$ cat src/rtl/uart_pkg.sv
`default_nettype none
// +----------------------------------------------------------------------------+
// | Module  : uart_pkg                                                         |
// | Brief   : Shared UART state encodings, frame constants and baud helper.    |
// |           Parity states exist only when UART_PARITY_EN is defined.         |
// | Rev     : 1.0                                                              |
// +----------------------------------------------------------------------------+
package uart_pkg;

  localparam int DATA_BITS = 8;

  typedef enum logic [2:0] {
    TX_IDLE   = 3'd0,
    TX_START  = 3'd1,
    TX_DATA   = 3'd2,
`ifdef UART_PARITY_EN
    TX_PARITY = 3'd3,
`endif
    TX_STOP   = 3'd4
  } tx_state_t;

  typedef enum logic [2:0] {
    RX_IDLE   = 3'd0,
    RX_START  = 3'd1,
    RX_DATA   = 3'd2,
`ifdef UART_PARITY_EN
    RX_PARITY = 3'd3,
`endif
    RX_STOP   = 3'd4
  } rx_state_t;

  function automatic int clks_per_bit(input int clk_freq, input int baud_rate);
    return clk_freq / baud_rate;
  endfunction

endpackage
`default_nettype wire

$ cat src/rtl/uart_rx.sv
`default_nettype none
// +----------------------------------------------------------------------------+
// | Module  : uart_rx                                                          |
// | Brief   : UART receiver: 2-flop synchroniser, mid-bit sampling FSM.        |
// |           UART_PARITY_EN adds an even-parity bit and o_rx_perr.            |
// | Rev     : 1.0                                                              |
// +----------------------------------------------------------------------------+
module uart_rx
  import uart_pkg::*;
#(
  parameter int CLKS_PER_BIT = 16
) (
  input  logic                 clk,
  input  logic                 rst,
  input  logic                 i_rx,
`ifdef UART_PARITY_EN
  output logic                 o_rx_perr,
`endif
  output logic [DATA_BITS-1:0] o_rxout,
  output logic                 o_rxdone
);

  localparam int c_cnt_w = (CLKS_PER_BIT > 1) ? $clog2(CLKS_PER_BIT) : 1;
  localparam int c_idx_w = $clog2(DATA_BITS);
  localparam logic [c_cnt_w-1:0] c_bit_last  = c_cnt_w'(CLKS_PER_BIT - 1);
  localparam logic [c_cnt_w-1:0] c_half_last = c_cnt_w'(CLKS_PER_BIT / 2 - 1);
  localparam logic [c_idx_w-1:0] c_idx_last  = c_idx_w'(DATA_BITS - 1);

  logic                 r_sync1, r_sync2;
  logic                 w_rx;
  rx_state_t            r_state, w_state_next;
  logic [c_cnt_w-1:0]   r_cnt, w_cnt_next;
  logic [c_idx_w-1:0]   r_idx, w_idx_next;
  logic [DATA_BITS-1:0] r_shift, w_shift_next;
  logic [DATA_BITS-1:0] r_rxout, w_rxout_next;
  logic                 r_rxdone, w_rxdone_next;
  logic                 r_armed, w_armed_next;
  logic                 w_bit_end;
`ifdef UART_PARITY_EN
  logic                 r_par, w_par_next;
  logic                 r_perr, w_perr_next;
`endif

  assign w_rx      = r_sync2;
  assign w_bit_end = (r_cnt == c_bit_last);

  always_ff @(posedge clk) begin
    if (rst) r_state <= RX_IDLE;
    else     r_state <= w_state_next;
  end

  // After a framing error the line must be seen high before a new start is accepted.
  always_comb begin
    w_state_next  = r_state;
    w_cnt_next    = r_cnt + c_cnt_w'(1);
    w_idx_next    = r_idx;
    w_shift_next  = r_shift;
    w_rxout_next  = r_rxout;
    w_rxdone_next = 1'b0;
    w_armed_next  = r_armed;
`ifdef UART_PARITY_EN
    w_par_next    = r_par;
    w_perr_next   = r_perr;
`endif
    case (r_state)
      RX_IDLE: begin
        w_cnt_next   = '0;
        w_armed_next = r_armed | w_rx;
        if (r_armed && !w_rx) w_state_next = RX_START;
      end
      RX_START: begin
        if (r_cnt == c_half_last) begin
          w_cnt_next   = '0;
          w_idx_next   = '0;
          w_state_next = w_rx ? RX_IDLE : RX_DATA;
        end
      end
      RX_DATA: begin
        if (w_bit_end) begin
          w_cnt_next   = '0;
          w_shift_next = {w_rx, r_shift[DATA_BITS-1:1]};
          w_idx_next   = r_idx + c_idx_w'(1);
          if (r_idx == c_idx_last) begin
`ifdef UART_PARITY_EN
            w_state_next = RX_PARITY;
`else
            w_state_next = RX_STOP;
`endif
          end
        end
      end
`ifdef UART_PARITY_EN
      RX_PARITY: begin
        if (w_bit_end) begin
          w_cnt_next   = '0;
          w_par_next   = w_rx;
          w_state_next = RX_STOP;
        end
      end
`endif
      RX_STOP: begin
        if (w_bit_end) begin
          w_cnt_next   = '0;
          w_state_next = RX_IDLE;
          if (w_rx) begin
            w_rxout_next  = r_shift;
            w_rxdone_next = 1'b1;
`ifdef UART_PARITY_EN
            w_perr_next   = r_par ^ (^r_shift);
`endif
          end else begin
            w_armed_next = 1'b0;
          end
        end
      end
      default: begin
        w_state_next = RX_IDLE;
        w_cnt_next   = '0;
      end
    endcase
  end

  always_ff @(posedge clk) begin
    if (rst) begin
      r_sync1  <= 1'b1;
      r_sync2  <= 1'b1;
      r_cnt    <= '0;
      r_idx    <= '0;
      r_shift  <= '0;
      r_rxout  <= '0;
      r_rxdone <= 1'b0;
      r_armed  <= 1'b0;
`ifdef UART_PARITY_EN
      r_par    <= 1'b0;
      r_perr   <= 1'b0;
`endif
    end else begin
      r_sync1  <= i_rx;
      r_sync2  <= r_sync1;
      r_cnt    <= w_cnt_next;
      r_idx    <= w_idx_next;
      r_shift  <= w_shift_next;
      r_rxout  <= w_rxout_next;
      r_rxdone <= w_rxdone_next;
      r_armed  <= w_armed_next;
`ifdef UART_PARITY_EN
      r_par    <= w_par_next;
      r_perr   <= w_perr_next;
`endif
    end
  end

  assign o_rxout  = r_rxout;
  assign o_rxdone = r_rxdone;
`ifdef UART_PARITY_EN
  assign o_rx_perr = r_perr;
`endif

endmodule
`default_nettype wire

$ cat src/rtl/uart_core.sv
`default_nettype none
// +----------------------------------------------------------------------------+
// | Module  : uart_core                                                        |
// | Brief   : Full-duplex 8N1 UART; TX FSM inline, receiver in uart_rx.        |
// |           UART_PARITY_EN adds an even-parity bit and the rx_perr port.     |
// | Rev     : 1.0                                                              |
// +----------------------------------------------------------------------------+
module uart_core
  import uart_pkg::*;
#(
  parameter int CLK_FREQ  = 100_000_000,
  parameter int BAUD_RATE = 9600
) (
  input  logic                 clk,
  input  logic                 rst,
  input  logic                 start,
  input  logic [DATA_BITS-1:0] txin,
  output logic                 tx,
  input  logic                 rx,
  output logic [DATA_BITS-1:0] rxout,
  output logic                 rxdone,
`ifdef UART_PARITY_EN
  output logic                 rx_perr,
`endif
  output logic                 txdone
);

  localparam int c_clks_per_bit = clks_per_bit(CLK_FREQ, BAUD_RATE);
  localparam int c_cnt_w = (c_clks_per_bit > 1) ? $clog2(c_clks_per_bit) : 1;
  localparam int c_idx_w = $clog2(DATA_BITS);
  localparam logic [c_cnt_w-1:0] c_bit_last = c_cnt_w'(c_clks_per_bit - 1);
  localparam logic [c_idx_w-1:0] c_idx_last = c_idx_w'(DATA_BITS - 1);

  tx_state_t            r_tx_state, w_tx_state_next;
  logic [c_cnt_w-1:0]   r_tx_cnt, w_tx_cnt_next;
  logic [c_idx_w-1:0]   r_tx_idx, w_tx_idx_next;
  logic [DATA_BITS-1:0] r_tx_shift, w_tx_shift_next;
  logic                 r_tx, w_tx_next;
  logic                 w_tx_bit_end;
  logic                 w_txdone;
`ifdef UART_PARITY_EN
  logic                 r_tx_par, w_tx_par_next;
`endif

  assign w_tx_bit_end = (r_tx_cnt == c_bit_last);

  always_ff @(posedge clk) begin
    if (rst) r_tx_state <= TX_IDLE;
    else     r_tx_state <= w_tx_state_next;
  end

  // tx is registered from the next-state decision so the pin never glitches.
  always_comb begin
    w_tx_state_next = r_tx_state;
    w_tx_cnt_next   = r_tx_cnt + c_cnt_w'(1);
    w_tx_idx_next   = r_tx_idx;
    w_tx_shift_next = r_tx_shift;
    w_tx_next       = r_tx;
    w_txdone        = 1'b0;
`ifdef UART_PARITY_EN
    w_tx_par_next   = r_tx_par;
`endif
    case (r_tx_state)
      TX_IDLE: begin
        w_tx_cnt_next = '0;
        w_tx_next     = 1'b1;
        if (start) begin
          w_tx_state_next = TX_START;
          w_tx_shift_next = txin;
          w_tx_idx_next   = '0;
          w_tx_next       = 1'b0;
`ifdef UART_PARITY_EN
          w_tx_par_next   = ^txin;
`endif
        end
      end
      TX_START: begin
        if (w_tx_bit_end) begin
          w_tx_cnt_next   = '0;
          w_tx_state_next = TX_DATA;
          w_tx_next       = r_tx_shift[0];
        end
      end
      TX_DATA: begin
        if (w_tx_bit_end) begin
          w_tx_cnt_next   = '0;
          w_tx_shift_next = r_tx_shift >> 1;
          w_tx_idx_next   = r_tx_idx + c_idx_w'(1);
          if (r_tx_idx == c_idx_last) begin
`ifdef UART_PARITY_EN
            w_tx_state_next = TX_PARITY;
            w_tx_next       = r_tx_par;
`else
            w_tx_state_next = TX_STOP;
            w_tx_next       = 1'b1;
`endif
          end else begin
            w_tx_next = r_tx_shift[1];
          end
        end
      end
`ifdef UART_PARITY_EN
      TX_PARITY: begin
        if (w_tx_bit_end) begin
          w_tx_cnt_next   = '0;
          w_tx_state_next = TX_STOP;
          w_tx_next       = 1'b1;
        end
      end
`endif
      TX_STOP: begin
        if (w_tx_bit_end) begin
          w_tx_cnt_next   = '0;
          w_tx_state_next = TX_IDLE;
          w_tx_next       = 1'b1;
          w_txdone        = 1'b1;
        end
      end
      default: begin
        w_tx_state_next = TX_IDLE;
        w_tx_cnt_next   = '0;
        w_tx_next       = 1'b1;
      end
    endcase
  end

  always_ff @(posedge clk) begin
    if (rst) begin
      r_tx       <= 1'b1;
      r_tx_cnt   <= '0;
      r_tx_idx   <= '0;
      r_tx_shift <= '0;
`ifdef UART_PARITY_EN
      r_tx_par   <= 1'b0;
`endif
    end else begin
      r_tx       <= w_tx_next;
      r_tx_cnt   <= w_tx_cnt_next;
      r_tx_idx   <= w_tx_idx_next;
      r_tx_shift <= w_tx_shift_next;
`ifdef UART_PARITY_EN
      r_tx_par   <= w_tx_par_next;
`endif
    end
  end

  assign tx     = r_tx;
  assign txdone = w_txdone;

  uart_rx #(
    .CLKS_PER_BIT(c_clks_per_bit)
  ) u_rx (
    .clk      (clk),
    .rst      (rst),
    .i_rx     (rx),
`ifdef UART_PARITY_EN
    .o_rx_perr(rx_perr),
`endif
    .o_rxout  (rxout),
    .o_rxdone (rxdone)
  );

endmodule
`default_nettype wire

$ cat config.mk
export PLATFORM = asap7
export DESIGN_NAME = uart_core
export DESIGN_NICKNAME = d
export VERILOG_FILES = /design/src/rtl/uart_pkg.sv /design/src/rtl/uart_rx.sv /design/src/rtl/uart_core.sv
export SDC_FILE = /design/constraint.sdc
export NUM_CORES = 1
export LEC_CHECK = 0
export ABC_CLOCK_PERIOD_IN_PS = 891
export BUFFER_PORTS_ARGS = -buffer_cell BUFx4_ASAP7_75t_R
export CAP_MARGIN = 30
export CORE_AREA = 1 1 10.3 15.1
export CORNER = TC
export CTS_CLUSTER_SIZE = 25
export DETAILED_ROUTE_END_ITERATION = 10
export DIE_AREA = 0 0 11.3 16.1
export PLACE_DENSITY_LB_ADDON = 0.3
export SLEW_MARGIN = 40
export SYNTH_ARGS = -nofsm -noshare
export SYNTH_HDL_FRONTEND = slang
export SYNTH_HIERARCHICAL = 1
export SYNTH_MINIMUM_KEEP_SIZE = 0
export SYNTH_SLANG_ARGS = --single-unit
$ cat constraint.sdc
# times in ps, capacitances in fF
create_clock -name clk -period 891 [get_ports clk]
set_input_delay 178.2 -clock clk [delete_from_list [all_inputs] [get_ports clk]]
set_output_delay 178.2 -clock clk [all_outputs]
set_load 5 [all_outputs]
==> results of run 1 <==
synth_stat cells:
| cell | count |
|---|---|
| DFFHQNx1 | 69 |
| NAND2x1 | 48 |
| INVx1 | 43 |
| AND3x1 | 29 |
| OA21x2 | 20 |
| OA211x2 | 19 |
| OR3x1 | 17 |
| BUFx2 | 14 |
| OAI21x1 | 12 |
| OR2x2 | 12 |
| OR5x1 | 12 |
| AO21x1 | 11 |
| NOR2x1 | 10 |
| AND2x2 | 9 |
| OR4x1 | 9 |
| XOR2x2 | 8 |
| AOI211x1 | 7 |
| AOI21x1 | 5 |
| BUFx3 | 4 |
| OA31x2 | 4 |
| NOR3x1 | 3 |
| AND5x1 | 2 |
| XNOR2x2 | 2 |
| AND2x4 | 1 |
| AND4x1 | 1 |
| AO211x2 | 1 |
| AOI221x1 | 1 |
| BUFx12f | 1 |
| BUFx6f | 1 |
metal layers:
layer / track usage / wire (um) / vias to the layer above
M1: - / - / 1315
M2: 0.1165 / 292 / 1716
M3: 0.1101 / 398 / 132
M4: 0.01878 / 46 / 23
M5: 0.02101 / 24 / 0
M6: 0 / 0 / 0
M7: 0 / 0 / -
power by group through the flow:
stage          Clock (mW)  Combinational (mW)  Sequential [mW]
2_1_floorplan           0              0.0608            0.114
3_3_place_gp            0              0.0622            0.117
3_5_place_dp            0              0.0627            0.117
4_1_cts            0.0695              0.0629            0.113
5_1_grt            0.0722              0.0657            0.114
6_report           0.0681              0.0624            0.113
kinds of logic after synthesis:
| family | after synthesis | synth area share |
|---|---|---|
| and+or+nand+nor | 153 | 0.2881 |
| AOI/OAI and AO/OA | 80 | 0.1974 |
| buffers and inverters | 63 | 0.07417 |
| xor gates and xnor gates | 10 | 0.03251 |
| DFF | 69 | 0.4078 |
flip-flops by register name, summed over array words and instances, names as in the netlist:
signal,flops
r_tx_state,3
tx,1
u_rx/r_state,3
u_rx/o_rxout,8
r_tx_idx,3
u_rx/r_sync2,1
u_rx/r_armed,1
u_rx/o_rxdone,1
u_rx/r_sync1,1
r_tx_cnt,14
u_rx/r_cnt,14
r_tx_shift,8
u_rx/r_shift,8
u_rx/r_idx,3
placed cells by master, fill, tap and decap left out, drive strengths merged:
master / count
AND2: 10
AND3: 29
AND4: 1
AND5: 2
AO21: 11
AO211: 1
AOI21: 5
AOI211: 7
AOI221: 1
BUF: 34
DFFHQN: 69
INV: 47
NAND2: 48
NOR2: 10
NOR3: 3
OA21: 20
OA211: 19
OA31: 4
OAI21: 12
OR2: 12
OR3: 17
OR4: 9
OR5: 12
XNOR2: 2
XOR2: 8
final cells by class:
cell class	instances	area share
multi-input combinational	243	0.4678
sequential	69	0.3683
tap	102	0.05444
timing repair buffer	22	0.04110
inverter	43	0.03443
clock buffer	12	0.02802
clock inverter	4	0.005871
final timing paths:
path / from / end / slack, ps / depth (start not counted)
worst min register to register: u_rx/r_sync1$_SDFF_PP1_ / u_rx/r_sync2$_SDFF_PP1_ / 49 / 1
worst min-delay path: u_rx/r_sync1$_SDFF_PP1_ / u_rx/r_sync2$_SDFF_PP1_ / 49 / 1
worst max-delay path: r_tx_cnt[0]$_SDFF_PP0_ / txdone / 397 / 5
worst max register to register: u_rx/r_cnt[0]$_SDFF_PP0_ / u_rx/o_rxout[6]$_SDFFE_PP0P_ / 503 / 5
worst max-delay path: cells and delay by family, from the launching register on:
kind | cells | cell delay [ps]
buffers and inverters | 1 | 29
and+or+nand+nor | 4 | 150
DFF | 1 | 73
==> summary.txt, run 1 <==
Run status
  • Outcome: complete, no violations

Finish
  • Final cell count without fillers: 495
  • Layout cell share with drive strength beyond 1: 0.2901
  • Post-route cell area: 54.63 sq um
  • Diode count: 0
  • Fill cell count: 646
  • Reg area: 20.12 sq um
  • Post-layout util: 0.4297
  • Nets: 400
  • Footprint of the multi-input gates: 25.56 sq um
  • Area Growth Syn to Fin: 10.73%

Timing
  • Max transition margin: 0.5329
  • Final Skew: 3.903 ps
  • RSZ-0062 raised after global routing: no
  • Min Tclk post-route: 494.2 ps
  • Worst-Margin Slew: 149.5 ps
  • Fmax: 2.024 GHz
  • Final hold slack: 49.19 ps
  • Final worst setup slack: 396.8 ps
  • Total negative setup slack: 0 ps
  • Final hold viol count: 0
  • Slew Limit Fails: 0
  • Setup violations, final: 0
  • Tcrit/Tclk final: 0.5546

Pwr
  • Switch Pwr: 76.78 uW
  • Share of power burned in registers: 0.465
  • Clock Power Share: 0.279
  • Logic pwr share: 0.256
  • Power per Cell Area: 4463 mW/mm^2
  • Sw Ratio: 0.3149
  • VDD IR-drop max: 0.001193 V
  • Power Total: 243.8 uW
  • Pint: 167.0 uW
  • LEAKAGE: 47.16 nW

Placement
  • Worst slack, placed: 461.4 ps
  • HPWL Detailed: 541.2 um
  • Area after DPL: 52.78 sq um
  • RD Place Congestion: 0.5198
  • Dpl cells: 479
  • IO Port Bufs: 22

Synthesis
  • Seq/Total Area, Yosys: 0.4078
  • Synth Register Bits: 69
  • Synth top area cells: DFFHQNx1, NAND2x1, AND3x1
  • Post-synthesis cell area: 49.34 sq um
  • Avg Inst Size Synth: 0.1316 sq um
  • Synth Instances: 375
  • Synth cell types: 29
  • Post-synth top area share: 0.4078
  • Synth area leader: DFFHQNx1
  • Yosys warning total: 33
  • Net count after synthesis: 387

Critical path
  • Worst path cell trace: OR4x1 > OR4x1 > OR2x2 > NOR2x1 > BUFx4
  • CP Max Fanout: 6
  • Setup crit end kind: output pin
  • Critical Path AT: 316 ps
  • WS Path Type: flip-flop to output pin
  • Crit start category: flip-flop
  • CP peak stage delay: 73 ps
  • Slowest stage cell, crit path: DFFHQNx1
  • Most used cell along the critical path: OR4x1
  • Required @ worst endpoint: 713 ps

Clocking
  • Post-CTS setup buffer count: 0
  • Root buf cell: BUFx4
  • Clk buf depth: 2
  • Post-CTS resize count: 0
  • Clock transition at path regs: 24 ps
  • CTS Sinks: 69
  • Htree depth: 3
  • CTS tree: done
  • Clk Latency, worst-skew pair: 63 ps
  • Hold_buf cts: 0
  • CTS Buf Count: 9

Floorplanning
  • Chip Width: 11.30 um
  • Row count: 51
  • Die Y: 16.10 um
  • I/O pin count: 23
  • Initial core utilization: 0.3880
  • DIE AREA: 181.9 sq um
  • Placeable core area: 127.2 sq um

Routing
  • DRC Markers: 0
  • Via Count: 3186
  • Drt first pass iters: 3
  • Routed Antenna Nets: 0
  • Final WL: 761 um
  • Initial DRC count: 105
  • Avg WL per Cell: 1.537 um
  • Vias per inst: 6.436

GRT
  • Overall Global Routing Usage: 0.05456
  • Largest net degree at the start of global routing: 24
  • Global-route wire length before repair: 1.307 mm
  • Grt ovf: 0
  • Vias in the first global route: 3016

Hold path
  • Min-delay worst type: flip-flop to flip-flop

Run
  • # Max-Cap Violations: 0
Power figures use the tool's default switching activity.
==> run 2, diff against run 1 <==
--- a/config.mk
+++ b/config.mk
@@ -5,7 +5,7 @@
 export SDC_FILE = /design/constraint.sdc
 export NUM_CORES = 1
 export LEC_CHECK = 0
-export ABC_CLOCK_PERIOD_IN_PS = 891
+export ABC_CLOCK_PERIOD_IN_PS = 505
 export BUFFER_PORTS_ARGS = -buffer_cell BUFx4_ASAP7_75t_R
 export CAP_MARGIN = 30
 export CORE_AREA = 1 1 10.3 15.1
==> constraint.sdc (replaced) <==
# times in ps, capacitances in fF
create_clock -name clk -period 505 [get_ports clk]
set_input_delay 101 -clock clk [delete_from_list [all_inputs] [get_ports clk]]
set_output_delay 101 -clock clk [all_outputs]
set_load 5 [all_outputs]
==> summary.txt, run 2 (synthesis results as in run 1) <==
Finish
  • Layout cell share with drive strength beyond 1: 0.2901
  • Most frequent cells in the layout: DFFHQNx1, NAND2x1, INVx1
  • Commonest non-fill, non-tap cell in the layout: DFFHQNx1
  • Top Registers: r_tx_cnt x14, u_rx/r_cnt x14
  • Nets: 400
  • Diode count: 0
  • Area Growth Syn to Fin: 11.14%
  • Post-layout util: 0.4313
  • Post-route cell area: 54.84 sq um

Floorplanning
  • Initial core utilization: 0.3880
  • Chip Width: 11.30 um
  • Placeable core area: 127.2 sq um
  • Row count: 51
  • Die Y: 16.10 um
  • I/O pin count: 23
  • DIE AREA: 181.9 sq um

Pwr
  • VDD IR-drop max: 0.002285 V
  • Clock Power Share: 0.296
  • Sw Ratio: 0.3004
  • LEAKAGE: 47.46 nW
  • Share of power burned in registers: 0.454
  • Switch Pwr: 132.2 uW
  • Logic pwr share: 0.250
  • Power per Cell Area: 8022 mW/mm^2
  • Pint: 307.7 uW

GRT
  • Vias in the first global route: 3028
  • Largest net degree at the start of global routing: 24
  • Grt ovf: 0
  • Global-route wire length before repair: 1.276 mm
  • Overall Global Routing Usage: 0.05353

Routing
  • DR WL M3: 392 um
  • WL M4: 37 um
  • Drt first pass iters: 3
  • DRC Markers: 0
  • Avg WL per Cell: 1.519 um
  • Final WL: 752 um
  • Via Count: 3099
  • Vias per inst: 6.261
  • Routed Antenna Nets: 0
  • WL M2: 298 um
  • Initial DRC count: 143

Clocking
  • CTS Sinks: 69
  • Post-CTS setup buffer count: 0
  • Post-CTS resize count: 0
  • Clock transition at path regs: 22 ps
  • CTS tree: done
  • CTS Buf Count: 9
  • Clk buf depth: 2
  • Clk Latency, worst-skew pair: 62 ps
  • Htree depth: 3
  • Root buf cell: BUFx4
  • Hold_buf cts: 0

Timing
  • Tcrit/Tclk final: 0.8290
  • Fmax: 2.389 GHz
  • RSZ-0062 raised after global routing: no
  • Final hold viol count: 0
  • Max transition margin: 0.5548
  • Min Tclk post-route: 418.6 ps
  • Final Skew: 4.442 ps
  • Total negative setup slack: 0 ps
  • Worst-Margin Slew: 142.4 ps
  • Final worst setup slack: 86.36 ps
  • Slew Limit Fails: 0
  • Setup violations, final: 0

Critical path
  • Critical Path AT: 318 ps
  • Slowest stage cell, crit path: DFFHQNx1
  • Required @ worst endpoint: 404 ps
  • R2r startpoint: u_rx/r_cnt[0]$_SDFF_PP0_
  • Crit start category: flip-flop
  • Worst path cell trace: OR4x1 > OR4x1 > OR2x2 > NOR2x1 > BUFx4
  • CP Max Fanout: 6
  • Setup crit end kind: output pin
  • WS Path Type: flip-flop to output pin
  • R2R setup slack: 128 ps
  • CP peak stage delay: 73 ps
  • Reg-to-Reg End: u_rx/o_rxout[6]$_SDFFE_PP0P_
  • R2r worst-path depth: 5
  • Most used cell along the critical path: OR4x1

Hold path
  • WHS Path Cells: 1
  • Hold Path End: u_rx/r_sync2$_SDFF_PP1_
  • Hold_sp: u_rx/r_sync1$_SDFF_PP1_
  • Min-delay worst type: flip-flop to flip-flop

Placement
  • Area after DPL: 52.78 sq um
  • RD Place Congestion: 0.4948
  • Worst slack, placed: 126.4 ps
  • IO Port Bufs: 22
  • HPWL Detailed: 527.2 um

Run status
  • Outcome: complete, no violations

Run
  • # Max-Cap Violations: 0
-- run 2: cell types whose count changed in the layout (fill, tap and decap cells not counted) --
cell,change
BUFx4f,+3
BUFx2,+1
BUFx24,+1
BUFx10,-2
INVx3,-2
INVx5,-1
-- run 2: worst max-delay path: cells and delay by family, from the launching register on --
kind / cells / cell delay, ps
DFF: 1 / 73
and+or+nand+nor: 4 / 152
buffers and inverters: 1 / 29
-- run 2: how the worst max path moves through the flow --
| stage | from | end | slack [ps] | cells past startpoint |
|---|---|---|---|---|
| floorplan | u_rx/r_cnt[0]$_SDFF_PP0_ | u_rx/o_rxout[7]$_SDFFE_PP0P_ | 165 | 8 |
| global placement | u_rx/r_cnt[0]$_SDFF_PP0_ | u_rx/o_rxout[0]$_SDFFE_PP0P_ | 129 | 5 |
| detailed placement | u_rx/r_cnt[0]$_SDFF_PP0_ | u_rx/o_rxout[0]$_SDFFE_PP0P_ | 126 | 5 |
| CTS | r_tx_cnt[0]$_SDFF_PP0_ | txdone | 84 | 5 |
| global route | r_tx_cnt[0]$_SDFF_PP0_ | txdone | 74 | 5 |
| finish | r_tx_cnt[0]$_SDFF_PP0_ | txdone | 86 | 5 |
-- run 2: power by group through the flow --
stage | Sequential [mW] | Combinational, mW | Clock (mW)
floorplan | 0.201 | 0.107 | 0
global placement | 0.207 | 0.109 | 0
detailed placement | 0.207 | 0.110 | 0
CTS | 0.200 | 0.110 | 0.132
global route | 0.201 | 0.116 | 0.137
finish | 0.200 | 0.110 | 0.130
-- run 2: stage by stage --
stage | hold WS (ps) | total power, mW | instances
3_5_place_dp | 46.98 | 0.3168 | 479
6_report | 46.79 | 0.4399 | 495
2_1_floorplan | 45.68 | 0.3086 | 375
3_3_place_gp | 46.36 | 0.3160 | 479
5_1_grt | 49.37 | 0.4531 | 495
4_1_cts | 46.92 | 0.4421 | 495
-- run 2: area by class of cell --
type / count / area, sq um
Fill cell: 635 / 72.32
Sequential cell: 69 / 20.12
Multi-Input combinational cell: 243 / 25.56
Inverter: 43 / 1.881
Timing Repair Buffer: 22 / 2.245
Clock buffer: 15 / 1.983
Tap cell: 102 / 2.974
Clock inverter: 1 / 0.07290
-- run 2: metal layers --
layer,part of all wire,vias to the layer above,global-route usage
M7,0,-,0
M6,0,0,0
M5,0.031,0,0.02370
M4,0.049,24,0.01697
M3,0.52,92,0.1100
M2,0.40,1668,0.1105
M1,-,1315,-
==> run 3, diff against run 2 <==
--- a/config.mk
+++ b/config.mk
@@ -5,14 +5,15 @@
 export SDC_FILE = /design/constraint.sdc
 export NUM_CORES = 1
 export LEC_CHECK = 0
-export ABC_CLOCK_PERIOD_IN_PS = 505
+export ABC_AREA = 1
+export ABC_CLOCK_PERIOD_IN_PS = 340
 export BUFFER_PORTS_ARGS = -buffer_cell BUFx4_ASAP7_75t_R
 export CAP_MARGIN = 30
-export CORE_AREA = 1 1 10.3 15.1
+export CORE_AREA = 1 1 11.4 16.7
 export CORNER = TC
 export CTS_CLUSTER_SIZE = 25
 export DETAILED_ROUTE_END_ITERATION = 10
-export DIE_AREA = 0 0 11.3 16.1
+export DIE_AREA = 0 0 12.4 17.7
 export PLACE_DENSITY_LB_ADDON = 0.3
 export SLEW_MARGIN = 40
 export SYNTH_ARGS = -nofsm -noshare
==> constraint.sdc (replaced) <==
# times in ps, capacitances in fF
create_clock -name clk -period 340 [get_ports clk]
set_input_delay 68 -clock clk [delete_from_list [all_inputs] [get_ports clk]]
set_output_delay 68 -clock clk [all_outputs]
set_load 5 [all_outputs]
==> summary.txt, run 3 <==
Run status
  • Outcome: complete, no violations

Critical path
  • Required @ worst endpoint: 272 ps
  • R2R setup slack: 52 ps
  • Crit start category: flip-flop
  • R2r worst-path depth: 6
  • R2r startpoint: u_rx/r_cnt[0]$_SDFF_PP0_
  • CP Max Fanout: 5
  • Critical Path AT: 262 ps
  • Setup crit end kind: output pin
  • Reg-to-Reg End: u_rx/o_rxout[7]$_SDFFE_PP0P_
  • WS Path Type: flip-flop to output pin

Floorplanning
  • Initial core utilization: 0.3834
  • I/O pin count: 23
  • Die Y: 17.70 um
  • Chip Width: 12.40 um
  • Row count: 57
  • Placeable core area: 159.6 sq um
  • DIE AREA: 219.5 sq um

Clocking
  • Clk buf depth: 2
  • Clock transition at path regs: 22 ps
  • CTS Sinks: 69
  • CTS tree: done
  • Root buf cell: BUFx4
  • Htree depth: 3
  • CTS Buf Count: 9
  • Clk Latency, worst-skew pair: 63 ps

Timing
  • Max transition margin: 0.4865
  • Final hold viol count: 0
  • Final Skew: 4.379 ps
  • Tcrit/Tclk final: 0.9711
  • Worst-Margin Slew: 164.3 ps
  • Final worst setup slack: 9.819 ps
  • Fmax: 3.029 GHz
  • Total negative setup slack: 0 ps
  • Setup violations, final: 0
  • Min Tclk post-route: 330.2 ps
  • RSZ-0062 raised after global routing: no
  • Slew Limit Fails: 0

Finish
  • Top Registers: r_tx_cnt x14, u_rx/r_cnt x14
  • Final cell count without fillers: 628
  • Fill cell count: 827
  • Nets: 521
  • Post-layout util: 0.4272
  • Post-route cell area: 68.16 sq um
  • Layout cell share with drive strength beyond 1: 0.2510
  • Most frequent cells in the layout: DFFHQNx1, INVx1, NOR2x1
  • Diode count: 0
  • Commonest non-fill, non-tap cell in the layout: DFFHQNx1
  • Area Growth Syn to Fin: 11.42%

Placement
  • HPWL Detailed: 726.6 um
  • Area after DPL: 65.70 sq um
  • RD Place Congestion: 0.5347
  • Dpl cells: 608
  • IO Port Bufs: 22
  • Worst slack, placed: 46.67 ps

Routing
  • DRC Markers: 0
  • Via Count: 3577
  • Final WL: 926 um
  • Vias per inst: 5.696
  • Drt first pass iters: 4
  • Routed Antenna Nets: 0
  • Avg WL per Cell: 1.475 um
  • Initial DRC count: 43

Synthesis
  • Post-synth ARST share: 0
  • Synth cell types: 34
  • Post-synth top area share: 0.3289
  • Net count after synthesis: 493
  • Most common cell in the netlist: DFFHQNx1
  • Most frequent cells after synthesis: DFFHQNx1, INVx1, NOR2x1
  • Synth area leader: DFFHQNx1
  • Synth Register Bits: 69
  • Post-synthesis cell area: 61.18 sq um
  • Yosys warning total: 33
  • Seq/Total Area, Yosys: 0.3289
  • Avg Inst Size Synth: 0.1272 sq um
  • Main flop type after synthesis: DFFHQNx1
  • Synth top area cells: DFFHQNx1, OAI21x1, NOR2x1
  • Synth Instances: 481

GRT
  • Global-route wire length before repair: 1.590 mm
  • Overall Global Routing Usage: 0.05463
  • Largest net degree at the start of global routing: 17
  • Vias in the first global route: 3716
  • Grt ovf: 0

Pwr
  • VDD IR-drop max: 0.005804 V
  • Power per Cell Area: 13660 mW/mm^2
  • LEAKAGE: 57.35 nW

Hold path
  • Hold_sp: rst
  • Min-delay worst type: primary input to flip-flop
  • WHS Path Cells: 2
  • Hold Path End: u_rx/o_rxout[5]$_SDFFE_PP0P_

Run
  • # Max-Cap Violations: 0
[run 3: area by class of cell]
type	count	area, sq um	area share
Sequential cell	69	20.12	0.2952
Clock buffer	15	2.027	0.02973
Clock inverter	1	0.07290	0.001070
Inverter	74	3.383	0.04963
Multi-Input combinational cell	322	36.03	0.5286
Timing Repair Buffer	33	3.208	0.04706
Tap cell	114	3.324	0.04877
[run 3: critical path: stages, from the launching register on]
cell and delay [ps]:
DFFHQNx1 74, NOR2x2 24, AND2x2 30, AND5x1 39, BUFx4 31
[run 3: per-layer routing]
layer,wire length (um),vias to the layer above,global-route usage
M5,20,0,0.01632
M1,-,1583,-
M2,339,1912,0.1017
M3,526,63,0.1277
M6,0,0,0
M4,40,19,0.01626
M7,0,-,0
[run 3: what timing repair did]
item                                    in CTS  in global routing
hold buffers                                 0                  0
endpoints found under the setup margin       1                  1
gates resized for setup                      0                  1
setup buffers                                1                  3
hold endpoints to repair                     0                  0
[run 3: how the worst max path moves through the flow]
stage / from / to / slack (ps) / cells after the start
6_report: r_tx_cnt[0]$_SDFF_PP0_ / txdone / 10 / 4
5_1_grt: r_tx_cnt[0]$_SDFF_PP0_ / txdone / 0.2 / 4
4_1_cts: r_tx_state[1]$_SDFFE_PP0P_ / txdone / 2 / 3
3_5_place_dp: u_rx/r_cnt[0]$_SDFF_PP0_ / u_rx/o_rxout[7]$_SDFFE_PP0P_ / 47 / 6
3_3_place_gp: u_rx/r_cnt[0]$_SDFF_PP0_ / u_rx/o_rxout[2]$_SDFFE_PP0P_ / 52 / 6
2_1_floorplan: r_tx_state[2]$_SDFFE_PP0P_ / txdone / 78 / 3
[run 3: logic make-up (layout without fill, tap and decap cells)]
group | Yosys count | count (layout) | share of synthesized area
flip-flops | 69 | 69 | 0.3289
buffers and inverters | 90 | 123 | 0.08246
AND/OR/NAND/NOR | 219 | 219 | 0.3904
AO/OA/AOI/OAI | 90 | 90 | 0.1642
XOR/XNOR | 13 | 13 | 0.03408
[run 3: metrics by stage]
| stage | hold slack (ps) | power [mW] |
|---|---|---|
| floorplan | 45.68 | 0.7018 |
| global placement | 46.28 | 0.7362 |
| detailed placement | 47.16 | 0.7392 |
| CTS | 33.32 | 0.9344 |
| global route | 31.51 | 0.9674 |
| finish | 35.36 | 0.9311 |
[run 3: power breakdown]
group	switching [mW]	internal, mW
Combinational	0.274	0.146
Sequential	0.0258	0.287
Clock	0.0846	0.113
Total	0.385	0.546
